$ cat config.mk
export PLATFORM = asap7
export DESIGN_NAME = jt7759_rom
export DESIGN_NICKNAME = d
export VERILOG_FILES = /design/src/rtl/jt7759_rom_pkg.sv /design/src/rtl/jt7759_rom.sv
export SDC_FILE = /design/constraint.sdc
export NUM_CORES = 1
export LEC_CHECK = 0
export ABC_AREA = 0
export BUFFER_PORTS_ARGS = -buffer_cell BUFx2_ASAP7_75t_R
export CAP_MARGIN = 20
export CORE_ASPECT_RATIO = 1.25
export CORE_MARGIN = 0.75
export CORE_UTILIZATION = 56
export CORNER = TC
export DETAILED_ROUTE_END_ITERATION = 12
export PLACE_DENSITY = 0.76
export SLEW_MARGIN = 5
export SYNTH_ARGS = -nofsm -noshare
export SYNTH_HDL_FRONTEND = slang
export SYNTH_SLANG_ARGS = --single-unit
$ cat constraint.sdc
# times in ps, capacitances in fF
create_clock -name clk -period 650 [get_ports clk]
set_input_delay 130 -clock clk [delete_from_list [all_inputs] [get_ports clk]]
set_output_delay 130 -clock clk [all_outputs]
set_load 1 [all_outputs]
$ cat src/rtl/jt7759_rom_pkg.sv
// Shared constants for the JT7759 ROM responder: FSM encoding, address
// field widths and the little-endian byte picker.
package jt7759_rom_pkg;

    localparam int BA_W  = 17;
    localparam int WA_W  = 16;
    localparam int TAG_W = 15;

    typedef enum logic [2:0] {
        ST_IDLE   = 3'b001,
        ST_DEMAND = 3'b010,
        ST_PREF   = 3'b100
    } state_t;

    function automatic logic [7:0] byte_sel(input logic [15:0] w, input logic hi);
        return hi ? w[15:8] : w[7:0];
    endfunction

endpackage

$ cat src/rtl/jt7759_rom.sv
// Byte-wide ROM responder for jt7759_ctrl: two-line direct-mapped word cache
// in front of a 16-bit req/valid external port, with optional next-word prefetch.
//
// Handshake: ext_req/ext_addr are held stable from assertion through the cycle
// where ext_valid pulses; that pulse retires the request and is never aborted.
module jt7759_rom
    import jt7759_rom_pkg::*;
#(
    parameter bit PREFETCH = 1'b1
) (
    input  logic                clk,
    input  logic                rst,
    input  logic                flush,
    input  logic                rom_cs,
    input  logic [BA_W-1:0]     rom_addr,
    output logic [7:0]          rom_data,
    output logic                rom_ok,
    output logic                ext_req,
    output logic [WA_W-1:0]     ext_addr,
    input  logic [15:0]         ext_data,
    input  logic                ext_valid
);

    state_t            state, state_nxt;
    logic [1:0]        line_vld;
    logic [TAG_W-1:0]  line_tag  [2];
    logic [15:0]       line_data [2];
    logic [BA_W-1:0]   served_addr, req_addr;
    logic              dvld, discard;

    logic [WA_W-1:0]   wa, nwa;
    logic              hit, pref_need, fill_ok, do_hit, do_miss;

    assign wa        = rom_addr[16:1];
    assign hit       = line_vld[wa[0]] && (line_tag[wa[0]] == wa[15:1]);
    assign nwa       = req_addr[16:1] + 16'd1;
    assign pref_need = PREFETCH && !(line_vld[nwa[0]] && (line_tag[nwa[0]] == nwa[15:1]));
    // A flush in the same cycle as the data beat also poisons that beat.
    assign fill_ok   = ext_valid && !discard && !flush;
    assign rom_ok    = rom_cs && dvld && (rom_addr == served_addr);

    always_ff @(posedge clk or posedge rst) begin
        if (rst) state <= ST_IDLE;
        else     state <= state_nxt;
    end

    always_comb begin
        state_nxt = state;
        do_hit    = 1'b0;
        do_miss   = 1'b0;
        unique case (state)
            ST_IDLE: begin
                if (!flush && rom_cs) begin
                    if (hit) begin
                        do_hit = (rom_addr != served_addr) || !dvld;
                    end else begin
                        do_miss   = 1'b1;
                        state_nxt = ST_DEMAND;
                    end
                end
            end
            ST_DEMAND: if (ext_valid) state_nxt = (fill_ok && pref_need) ? ST_PREF : ST_IDLE;
            ST_PREF:   if (ext_valid) state_nxt = ST_IDLE;
            default:   state_nxt = ST_IDLE;
        endcase
    end

    always_ff @(posedge clk or posedge rst) begin
        if (rst) begin
            rom_data    <= '0;
            served_addr <= '0;
            req_addr    <= '0;
            dvld        <= 1'b0;
            discard     <= 1'b0;
            ext_req     <= 1'b0;
            ext_addr    <= '0;
            line_vld    <= '0;
            for (int i = 0; i < 2; i++) begin
                line_tag[i]  <= '0;
                line_data[i] <= '0;
            end
        end else begin
            if (do_hit) begin
                rom_data    <= byte_sel(line_data[wa[0]], rom_addr[0]);
                served_addr <= rom_addr;
                dvld        <= 1'b1;
            end
            if (do_miss) begin
                req_addr <= rom_addr;
                ext_req  <= 1'b1;
                ext_addr <= wa;
                discard  <= 1'b0;
            end
            // Both DEMAND and PREF fill the line addressed by the held ext_addr.
            if (state != ST_IDLE && fill_ok) begin
                line_vld[ext_addr[0]]  <= 1'b1;
                line_tag[ext_addr[0]]  <= ext_addr[15:1];
                line_data[ext_addr[0]] <= ext_data;
            end
            if (state == ST_DEMAND && ext_valid) begin
                if (fill_ok) begin
                    rom_data    <= byte_sel(ext_data, req_addr[0]);
                    served_addr <= req_addr;
                    dvld        <= 1'b1;
                end
                if (fill_ok && pref_need) ext_addr <= nwa;
                else                      ext_req  <= 1'b0;
                discard <= 1'b0;
            end
            if (state == ST_PREF && ext_valid) begin
                ext_req <= 1'b0;
                discard <= 1'b0;
            end
            if (flush) begin
                line_vld <= '0;
                dvld     <= 1'b0;
                if (state != ST_IDLE && !ext_valid) discard <= 1'b1;
            end
        end
    end

endmodule
==> impl_metrics.py, run 1 <==
metrics = {
    "run_status": {
        "outcome": "finished, final reports clean",
    },
    "critical_path": {
        "crit_path_end_kind": "output pin",
        "rr_startpoint": "req_addr[1]",
        "critPathKind": "in -> out",
        "arrival_ps": 429,
        "path_max_fanout": 26,
        "r2r_end": "ext_addr[11]",
        "r2r_cells": 8,
        "regToRegSetupSlack_ps": 143,
        "start_kind": "input pin",
        "required_ps": 520,
    },
    "cts": {
        "clock_latency_ps": 86,
        "numCtsBuffers": 17,
        "cts_root_buf": "BUFx4",
        "h-tree-depth": 4,
        "ctsResizeCount": 0,
        "cts_buffer_depth": 2,
        "cts_setup_buffers": 0,
        "cts.clk_slew.worst_paths_ps": 15,
        "hold_buffers": 0,
        "tritoncts": "done",
        "clock-sinks": 128,
    },
    "timing": {
        "fin_tns_setup_ps": 0,
        "fmax_mhz": 1790,
        "relSlewSlack_pct": 30.7,
        "rsz0062_at_grt": "no",
        "finalSetupViolCount": 0,
        "tightest_slew_ps": 222,
        "finalWorstSetupSlack_ps": 91.2,
        "final-hold-violation-count": 0,
        "fin_crit_ps": 559,
        "period_share_pct": 86.0,
        "drv_slew": 0,
        "finClkSkew_ps": 7.10,
    },
    "hold_path": {
        "hold_start": "flush",
        "min_to": "dvld",
        "whs_path_depth": 2,
        "hold_class": "in -> reg",
    },
    "floorplan": {
        "rows": 58,
        "ios": 64,
        "die_y_um": 17.5,
        "die_area_um2": 249,
        "die-width_um": 14.3,
        "initial_core_util_pct": 57.2,
        "core_um2": 200,
    },
    "drt": {
        "drc": 0,
        "wirelength_um": 2480,
        "vias_per_cell": 7.27,
        "m4_wirelength_um": 204,
        "drt-m2-wl_um": 848,
        "wl_per_cell_um": 2.24,
        "dr.pass1.iters": 4,
        "antenna_left": 0,
        "drt_iter0_drc": 217,
        "m3_length_um": 1360,
        "vias": 8049,
    },
    "global_routing": {
        "gr-total-overflow": 0,
        "track_usage_pct": 12.4,
        "grt_pass1_vias": 7268,
        "grt_max_degree": 64,
        "grt_first_pass_wirelength_um": 3870,
    },
    "power_and_ir_drop": {
        "p_clk_share_pct": 22.4,
        "p_int_uw": 725,
        "combPwrFrac_pct": 38.3,
        "power_frac_seq_pct": 39.3,
        "swShare_pct": 32.2,
        "p_sw_uw": 345,
        "power_density_mw_per_mm2": 8250,
        "p_leak_uw": 0.0893,
        "ir_drop_mv": 2.49,
    },
    "synth": {
        "ys_warn_count": 1,
        "synth.top_cell.area_share_pct": 42.5,
        "netlist_instances": 808,
        "yosysSeqAreaShare_pct": 42.5,
        "yosysTopAreaCell": "DFFASRHQNx1",
        "ys_ff_latch": 128,
        "syn-cell-area_um2": 114,
        "synth_area_leaders": "DFFASRHQNx1, NAND2x1, OA21x2",
        "avgSynthCellArea_um2": 0.141,
        "yosysUniqueCellTypes": 41,
    },
    "final_layout": {
        "final_cell_mix": "DFFASRHQNx1, TIEHIx1, NAND2x1, INVx1, OA21x2",
        "fin_util_pct": 65.0,
        "fin_cells": 1107,
        "final_nets": 1017,
        "drive_gt1_share_pct": 33.0,
        "area_delta_synth_final_pct": 13.7,
        "diodes": 0,
    },
    "placement": {
        "port-buffer-count": 63,
        "place_inst": 1076,
        "place_congestion": 0.592,
        "pre_cts_ws_ps": 79.3,
        "hpwl_um": 1800,
    },
    "run": {
        "maxCapViolCount": 0,
    },
}
[worst max-delay path by stage]
stage / from / to / slack (ps)
5_1_grt: rom_addr[1] / rom_ok / 83
4_1_cts: rom_addr[1] / rom_ok / 96
6_report: rom_addr[1] / rom_ok / 91
2_1_floorplan: rst / state[0] / 33
3_5_place_dp: rom_addr[1] / served_addr[0] / 79
3_3_place_gp: rom_addr[1] / served_addr[3] / 86
[cell usage after synthesis, drive strengths merged]
| cell type | n |
|---|---|
| DFFASRHQN | 128 |
| NAND2 | 106 |
| INV | 99 |
| OA21 | 84 |
| BUF | 50 |
| AND2 | 46 |
| AO21 | 45 |
| NOR2 | 35 |
| XNOR2 | 32 |
| AO221 | 28 |
| OA211 | 25 |
| XOR2 | 21 |
| OR3 | 20 |
| OR4 | 15 |
| AND4 | 12 |
| AND3 | 9 |
| AOI211 | 8 |
| AO32 | 7 |
| AO22 | 6 |
| AOI21 | 6 |
| AO211 | 4 |
| OAI21 | 4 |
| OR2 | 4 |
| OR5 | 4 |
| AND5 | 2 |
| AOI221 | 1 |
| AOI22 | 1 |
| NAND3 | 1 |
| NOR3 | 1 |
| OA22 | 1 |
| OA31 | 1 |
| OAI22 | 1 |
| TIEHI | 1 |
[metrics by stage]
step | instance area (um^2) | power (uW) | hold slack, ps
5_1_grt | 130 | 1100 | 55.9
3_3_place_gp | 125 | 827 | 59.2
6_report | 130 | 1070 | 58.6
3_5_place_dp | 125 | 830 | 59.2
4_1_cts | 130 | 1070 | 57.1
2_1_floorplan | 120 | 778 | 54.8
[layout make-up]
| type | count | area (um^2) |
|---|---|---|
| Inverter | 99 | 4.37 |
| Tap cell | 116 | 3.38 |
| Clock buffer | 24 | 4.42 |
| Tie cell | 128 | 5.60 |
| Sequential cell | 128 | 48.5 |
| Timing Repair Buffer | 75 | 5.70 |
| Multi-Input combinational cell | 530 | 57.1 |
| Clock inverter | 7 | 0.612 |
| Fill cell | 1131 | 69.8 |
[layer usage]
| layer | share of wire, % | track usage (%) | vias to the layer above |
|---|---|---|---|
| M1 | - | - | 2940 |
| M2 | 34 | 26.6 | 4558 |
| M3 | 55 | 27.8 | 485 |
| M4 | 8.2 | 2.68 | 66 |
| M5 | 2.8 | 3.44 | 0 |
| M6 | 0 | 0 | 0 |
| M7 | 0 | 0 | - |
[power by group through the flow]
stage / Combinational, uW / Sequential, uW / Clock [uW]
2_1_floorplan: 377 / 401 / 0
3_3_place_gp: 403 / 424 / 0
3_5_place_dp: 407 / 423 / 0
4_1_cts: 408 / 420 / 241
5_1_grt: 427 / 426 / 250
6_report: 409 / 421 / 240
[critical path, stage by stage]
cell and delay [ps]:
BUFx2 42, INVx2 61, AO22x1 42, OR4x1 33, OR4x1 38, OR4x1 44, NOR2x1 14, BUFx2 20
[flip-flops by register name, summed over array words and instances, names as in the netlist]
| name | flops |
|---|---|
| discard | 1 |
| dvld | 1 |
| ext_addr | 16 |
| ext_req | 1 |
| line_data | 32 |
| line_tag | 30 |
| line_vld | 2 |
| req_addr | 17 |
| rom_data | 8 |
| served_addr | 17 |
| state | 3 |
[cells by family (layout without fill, tap and decap cells)]
group	after synthesis	count (layout)	share of synthesized area (%)
and+or+nand+nor	255	255	20.3
buffers and inverters	149	205	7.40
xor gates and xnor gates	53	53	7.46
AOI/OAI and AO/OA	222	222	22.3
DFF	128	128	42.5
other	1	128	0.0383
No activity file was read; power rests on OpenSTA's default activity.
==> run 2: changes to the inputs <==
clock period = 640 ps   (was 650 ps; I/O delays follow)
==> impl_metrics.py, run 2 (same netlist as run 1, synthesis figures left out) <==
metrics = {
    "run_status": {
        "outcome": "finished, final reports clean",
    },
    "timing": {
        "final-hold-violation-count": 0,
        "period_share_pct": 86.3,
        "relSlewSlack_pct": 30.5,
        "fin_crit_ps": 553,
        "fin_tns_setup_ps": 0,
        "rsz0062_at_grt": "no",
        "tightest_slew_ps": 222,
        "finClkSkew_ps": 5.20,
        "drv_slew": 0,
        "finalWorstSetupSlack_ps": 87.4,
        "holdWs_ps": 59.7,
        "finalSetupViolCount": 0,
        "fmax_mhz": 1810,
    },
    "final_layout": {
        "largest-register": "line_data",
        "multiInputGateArea_um2": 57.1,
        "diodes": 0,
        "final_nets": 1017,
        "drive_gt1_share_pct": 33.1,
        "seqCellArea_um2": 48.5,
        "final_cell_mix": "DFFASRHQNx1, TIEHIx1, NAND2x1, INVx1, OA21x2",
        "area_delta_synth_final_pct": 13.9,
        "largest_reg_flops": 32,
        "fill_cells": 1080,
        "reg_top3": "line_data (32), line_tag (30)",
    },
    "cts": {
        "h-tree-depth": 4,
        "cts_root_buf": "BUFx4",
        "cts.clk_slew.worst_paths_ps": 15,
        "cts_setup_buffers": 0,
        "hold_buffers": 0,
        "numCtsBuffers": 17,
        "ctsResizeCount": 0,
        "tritoncts": "done",
        "clock_latency_ps": 84,
        "cts_buffer_depth": 2,
        "clock-sinks": 128,
    },
    "critical_path": {
        "rr_startpoint": "req_addr[1]",
        "r2r_end": "ext_addr[12]",
        "crit_path_end_kind": "output pin",
        "required_ps": 512,
        "regToRegSetupSlack_ps": 144,
        "start_kind": "input pin",
        "r2r_cells": 8,
        "arrival_ps": 425,
        "path_max_fanout": 26,
        "critPathKind": "in -> out",
    },
    "floorplan": {
        "initial_core_util_pct": 57.2,
        "rows": 58,
        "die_area_um2": 249,
        "ios": 64,
        "die_y_um": 17.5,
        "core_um2": 200,
        "die-width_um": 14.3,
    },
    "placement": {
        "hpwl_um": 1800,
        "place_congestion": 0.578,
        "port-buffer-count": 63,
        "pre_cts_ws_ps": 72.3,
    },
    "global_routing": {
        "gr-total-overflow": 0,
        "grt_pass1_vias": 7506,
        "track_usage_pct": 12.4,
        "grt_max_degree": 69,
        "grt_first_pass_wirelength_um": 3910,
    },
    "drt": {
        "wirelength_um": 2490,
        "wl_per_cell_um": 2.25,
        "antenna_left": 0,
        "top_layer": "M5",
        "m3_length_um": 1390,
        "drt_iter0_drc": 250,
        "vias": 8117,
        "drt-m2-wl_um": 849,
        "vias_per_cell": 7.33,
        "dr.pass1.iters": 4,
        "m4_wirelength_um": 193,
        "drc": 0,
    },
    "power_and_ir_drop": {
        "power_density_mw_per_mm2": 8320,
        "power_uw": 1080,
        "ir_drop_mv": 2.11,
        "combPwrFrac_pct": 38.6,
        "p_clk_share_pct": 22.0,
        "power_frac_seq_pct": 39.5,
        "p_leak_uw": 0.0891,
        "p_int_uw": 717,
        "swShare_pct": 33.7,
        "p_sw_uw": 364,
    },
    "hold_path": {
        "hold_class": "in -> reg",
        "hold_start": "flush",
        "whs_path_depth": 2,
        "min_to": "dvld",
    },
    "run": {
        "maxCapViolCount": 0,
    },
}
==> run 2: final cells by class <==
cell class              instances  share of cell area [%]
clock buffers                  18                    2.72
clock inverters                14                    1.32
inverters                      99                    3.36
multi-input cells             530                    43.9
flip-flops and latches        128                    37.3
well taps                     116                    2.60
tie cells                     128                    4.31
repair buffers                 75                    4.43
==> run 2: stage by stage <==
| step | area [um^2] | cells | utilization, % |
|---|---|---|---|
| after floorplan | 120 | 935 | - |
| after global placement | 125 | 1076 | 62.5 |
| after detailed placement | 125 | 1076 | 62.5 |
| after CTS | 130 | 1108 | 65.2 |
| after global routing | 130 | 1108 | 65.2 |
| final | 130 | 1108 | 65.2 |
==> run 2: worst max path at each step <==
stage                     start              end  slack, ps  depth (start not counted)
detailed placement  rom_addr[1]  served_addr[13]         72                         10
finish              rom_addr[1]           rom_ok         87                          8
global placement    rom_addr[1]   served_addr[9]         78                         10
CTS                 rom_addr[1]           rom_ok         89                          8
global route        rom_addr[1]           rom_ok         77                          8
floorplan                   rst         state[0]         25                          1
==> run 2: critical path, stage by stage <==
cell,delay (ps)
BUFx2,40
INVx2,58
AO22x1,43
OR4x1,34
OR4x1,38
OR4x1,44
NOR2x1,14
BUFx2,20
==> run 2: power by group through the flow <==
stage          clock network [uW]  logic, uW  registers, uW
2_1_floorplan                   0        383            407
3_3_place_gp                    0        409            430
3_5_place_dp                    0        413            429
4_1_cts                       238        415            426
5_1_grt                       246        435            432
6_report                      237        417            427
==> run 2: layer usage <==
layer  up-vias  track usage [%]
M1        2941                -
M2        4640             26.1
M3         479             28.7
M4          57             2.24
M5           0             3.14
M6           0                0
M7           -                0
==> run 3: changes to the inputs <==
==> constraint.sdc (replaced) <==
# times in ps, capacitances in fF
create_clock -name clk -period 640 [get_ports clk]
set_input_delay 32 -clock clk [delete_from_list [all_inputs] [get_ports clk]]
set_output_delay 32 -clock clk [all_outputs]
set_load 1 [all_outputs]
==> impl_metrics.py, run 3 (same netlist as run 1, synthesis figures left out) <==
metrics = {
    "run_status": {
        "outcome": "finished, final reports clean",
    },
    "critical_path": {
        "r2r_cells": 8,
        "critPathKind": "reg -> reg",
        "arrival_ps": 595,
        "rr_startpoint": "req_addr[1]",
        "path_max_fanout": 17,
        "regToRegSetupSlack_ps": 121,
        "max_stage_delay_ps": 114,
        "crit_chain": "INVx1 -> AO21x1 -> XOR2x2 -> XNOR2x2 -> OR5x1 -> OR4x2 -> AND2x4 -> AO221x1",
        "crit_path_end_kind": "flop",
        "required_ps": 716,
        "r2r_end": "ext_addr[7]",
        "cpMaxStageDelayCell": "DFFASRHQNx1",
        "start_kind": "flop",
    },
    "drt": {
        "vias": 8383,
        "drc": 0,
        "drt_iter0_drc": 189,
        "wirelength_um": 2550,
        "antenna_left": 0,
        "vias_per_cell": 7.11,
        "dr.pass1.iters": 6,
        "wl_per_cell_um": 2.17,
    },
    "timing": {
        "fin_crit_ps": 519,
        "fmax_mhz": 1930,
        "drv_slew": 0,
        "final-hold-violation-count": 0,
        "holdWs_ps": 1.96,
        "finalSetupViolCount": 0,
        "finalWorstSetupSlack_ps": 121,
        "tightest_slew_ps": 222,
        "period_share_pct": 81.0,
        "relSlewSlack_pct": 30.6,
        "rsz0062_at_grt": "no",
        "finClkSkew_ps": 5.78,
        "fin_tns_setup_ps": 0,
    },
    "cts": {
        "cts.clk_slew.worst_paths_ps": 16,
        "clock_latency_ps": 85,
        "tritoncts": "done",
        "clock-sinks": 128,
        "cts_root_buf": "BUFx4",
        "numCtsBuffers": 17,
        "cts_buffer_depth": 2,
        "h-tree-depth": 4,
        "cts_setup_buffers": 0,
    },
    "final_layout": {
        "final_cell_mix": "BUFx2, DFFASRHQNx1, TIEHIx1, NAND2x1, INVx1",
        "fin_util_pct": 67.6,
        "reg_top3": "line_data (32), line_tag (30)",
        "multiInputGateArea_um2": 57.1,
        "drive_gt1_share_pct": 37.5,
        "layout_commonest_cell": "BUFx2",
        "seqCellArea_um2": 48.5,
        "fill_cells": 1064,
        "area_delta_synth_final_pct": 18.2,
        "final_nets": 1088,
        "largest-register": "line_data",
        "largest_reg_flops": 32,
        "diodes": 0,
    },
    "floorplan": {
        "ios": 64,
        "core_um2": 200,
        "rows": 58,
        "die-width_um": 14.3,
        "initial_core_util_pct": 57.2,
        "die_area_um2": 249,
        "die_y_um": 17.5,
    },
    "hold_path": {
        "hold_start": "ext_data[11]",
        "hold_class": "in -> reg",
        "min_to": "line_data[27]",
        "whs_path_depth": 5,
    },
    "placement": {
        "place_congestion": 0.568,
        "pre_cts_ws_ps": 112,
        "port-buffer-count": 63,
        "hpwl_um": 1770,
    },
    "global_routing": {
        "gr-total-overflow": 0,
        "grt_max_degree": 54,
        "grt_pass1_vias": 7714,
        "track_usage_pct": 12.6,
        "grt_first_pass_wirelength_um": 3970,
    },
    "power_and_ir_drop": {
        "power_density_mw_per_mm2": 8130,
        "ir_drop_mv": 2.25,
        "p_leak_uw": 0.0940,
    },
    "run": {
        "maxCapViolCount": 0,
    },
}
-- run 3: cell count changes in the layout (fill, tap and decap cells not counted), sizes merged --
cell | previous run | this run
BUF | 93 | 168
INV | 111 | 109
CKINVDC | 2 | 0
-- run 3: layout make-up --
class	count	share of cell area, %
clock buffer	22	3.11
clock inverter	10	0.681
inverter	99	3.24
multi-input combinational	530	42.3
sequential	128	36.0
tap	116	2.51
tie	128	4.15
timing repair buffer	146	8.03
-- run 3: through the flow --
step | power, uW | area, um^2 | cells
2_1_floorplan | 790 | 120 | 935
3_3_place_gp | 838 | 124 | 1073
6_report | 1100 | 135 | 1179
5_1_grt | 1130 | 135 | 1179
3_5_place_dp | 842 | 124 | 1073
4_1_cts | 1090 | 135 | 1175
-- run 3: critical path, delay by kind of cell, from the launching register on --
family | cells | cell delay (ps)
AND/OR/NAND/NOR | 3 | 139
flip-flops | 1 | 114
XOR/XNOR | 2 | 75
AO/OA/AOI/OAI | 2 | 80
buffers and inverters | 1 | 95
-- run 3: report_power, final --
group	leakage [uW]	switching, uW	total, uW	internal (uW)
logic	0.0633	171	423	252
registers	0.0234	82.8	428	345
clock network	0.00729	106	247	142
-- run 3: per-layer routing --
layer  vias to the layer above  global-route usage [%]  wire (um)
M1                        3084                       -          -
M2                        4659                    26.4        847
M3                         572                    29.4       1430
M4                          66                    2.59        225
M5                           2                    2.84         54
M6                           0                       0          0
M7                           -                       0          0
-- run 3: repair_timing --
action | CTS | global route
setup endpoints to repair | 0 | 0
endpoints found under the hold margin | 102 | 4
resized for setup | 0 | 0
hold buffers | 70 | 4
-- run 3: worst max-delay path by stage --
stage,cells past startpoint,end,slack (ps),startpoint
3_5_place_dp,9,served_addr[8],112,rom_addr[1]
4_1_cts,8,ext_addr[7],122,req_addr[1]
2_1_floorplan,1,state[0],121,rst
5_1_grt,8,ext_addr[7],109,req_addr[1]
6_report,8,ext_addr[7],121,req_addr[1]
3_3_place_gp,9,served_addr[3],116,rom_addr[1]
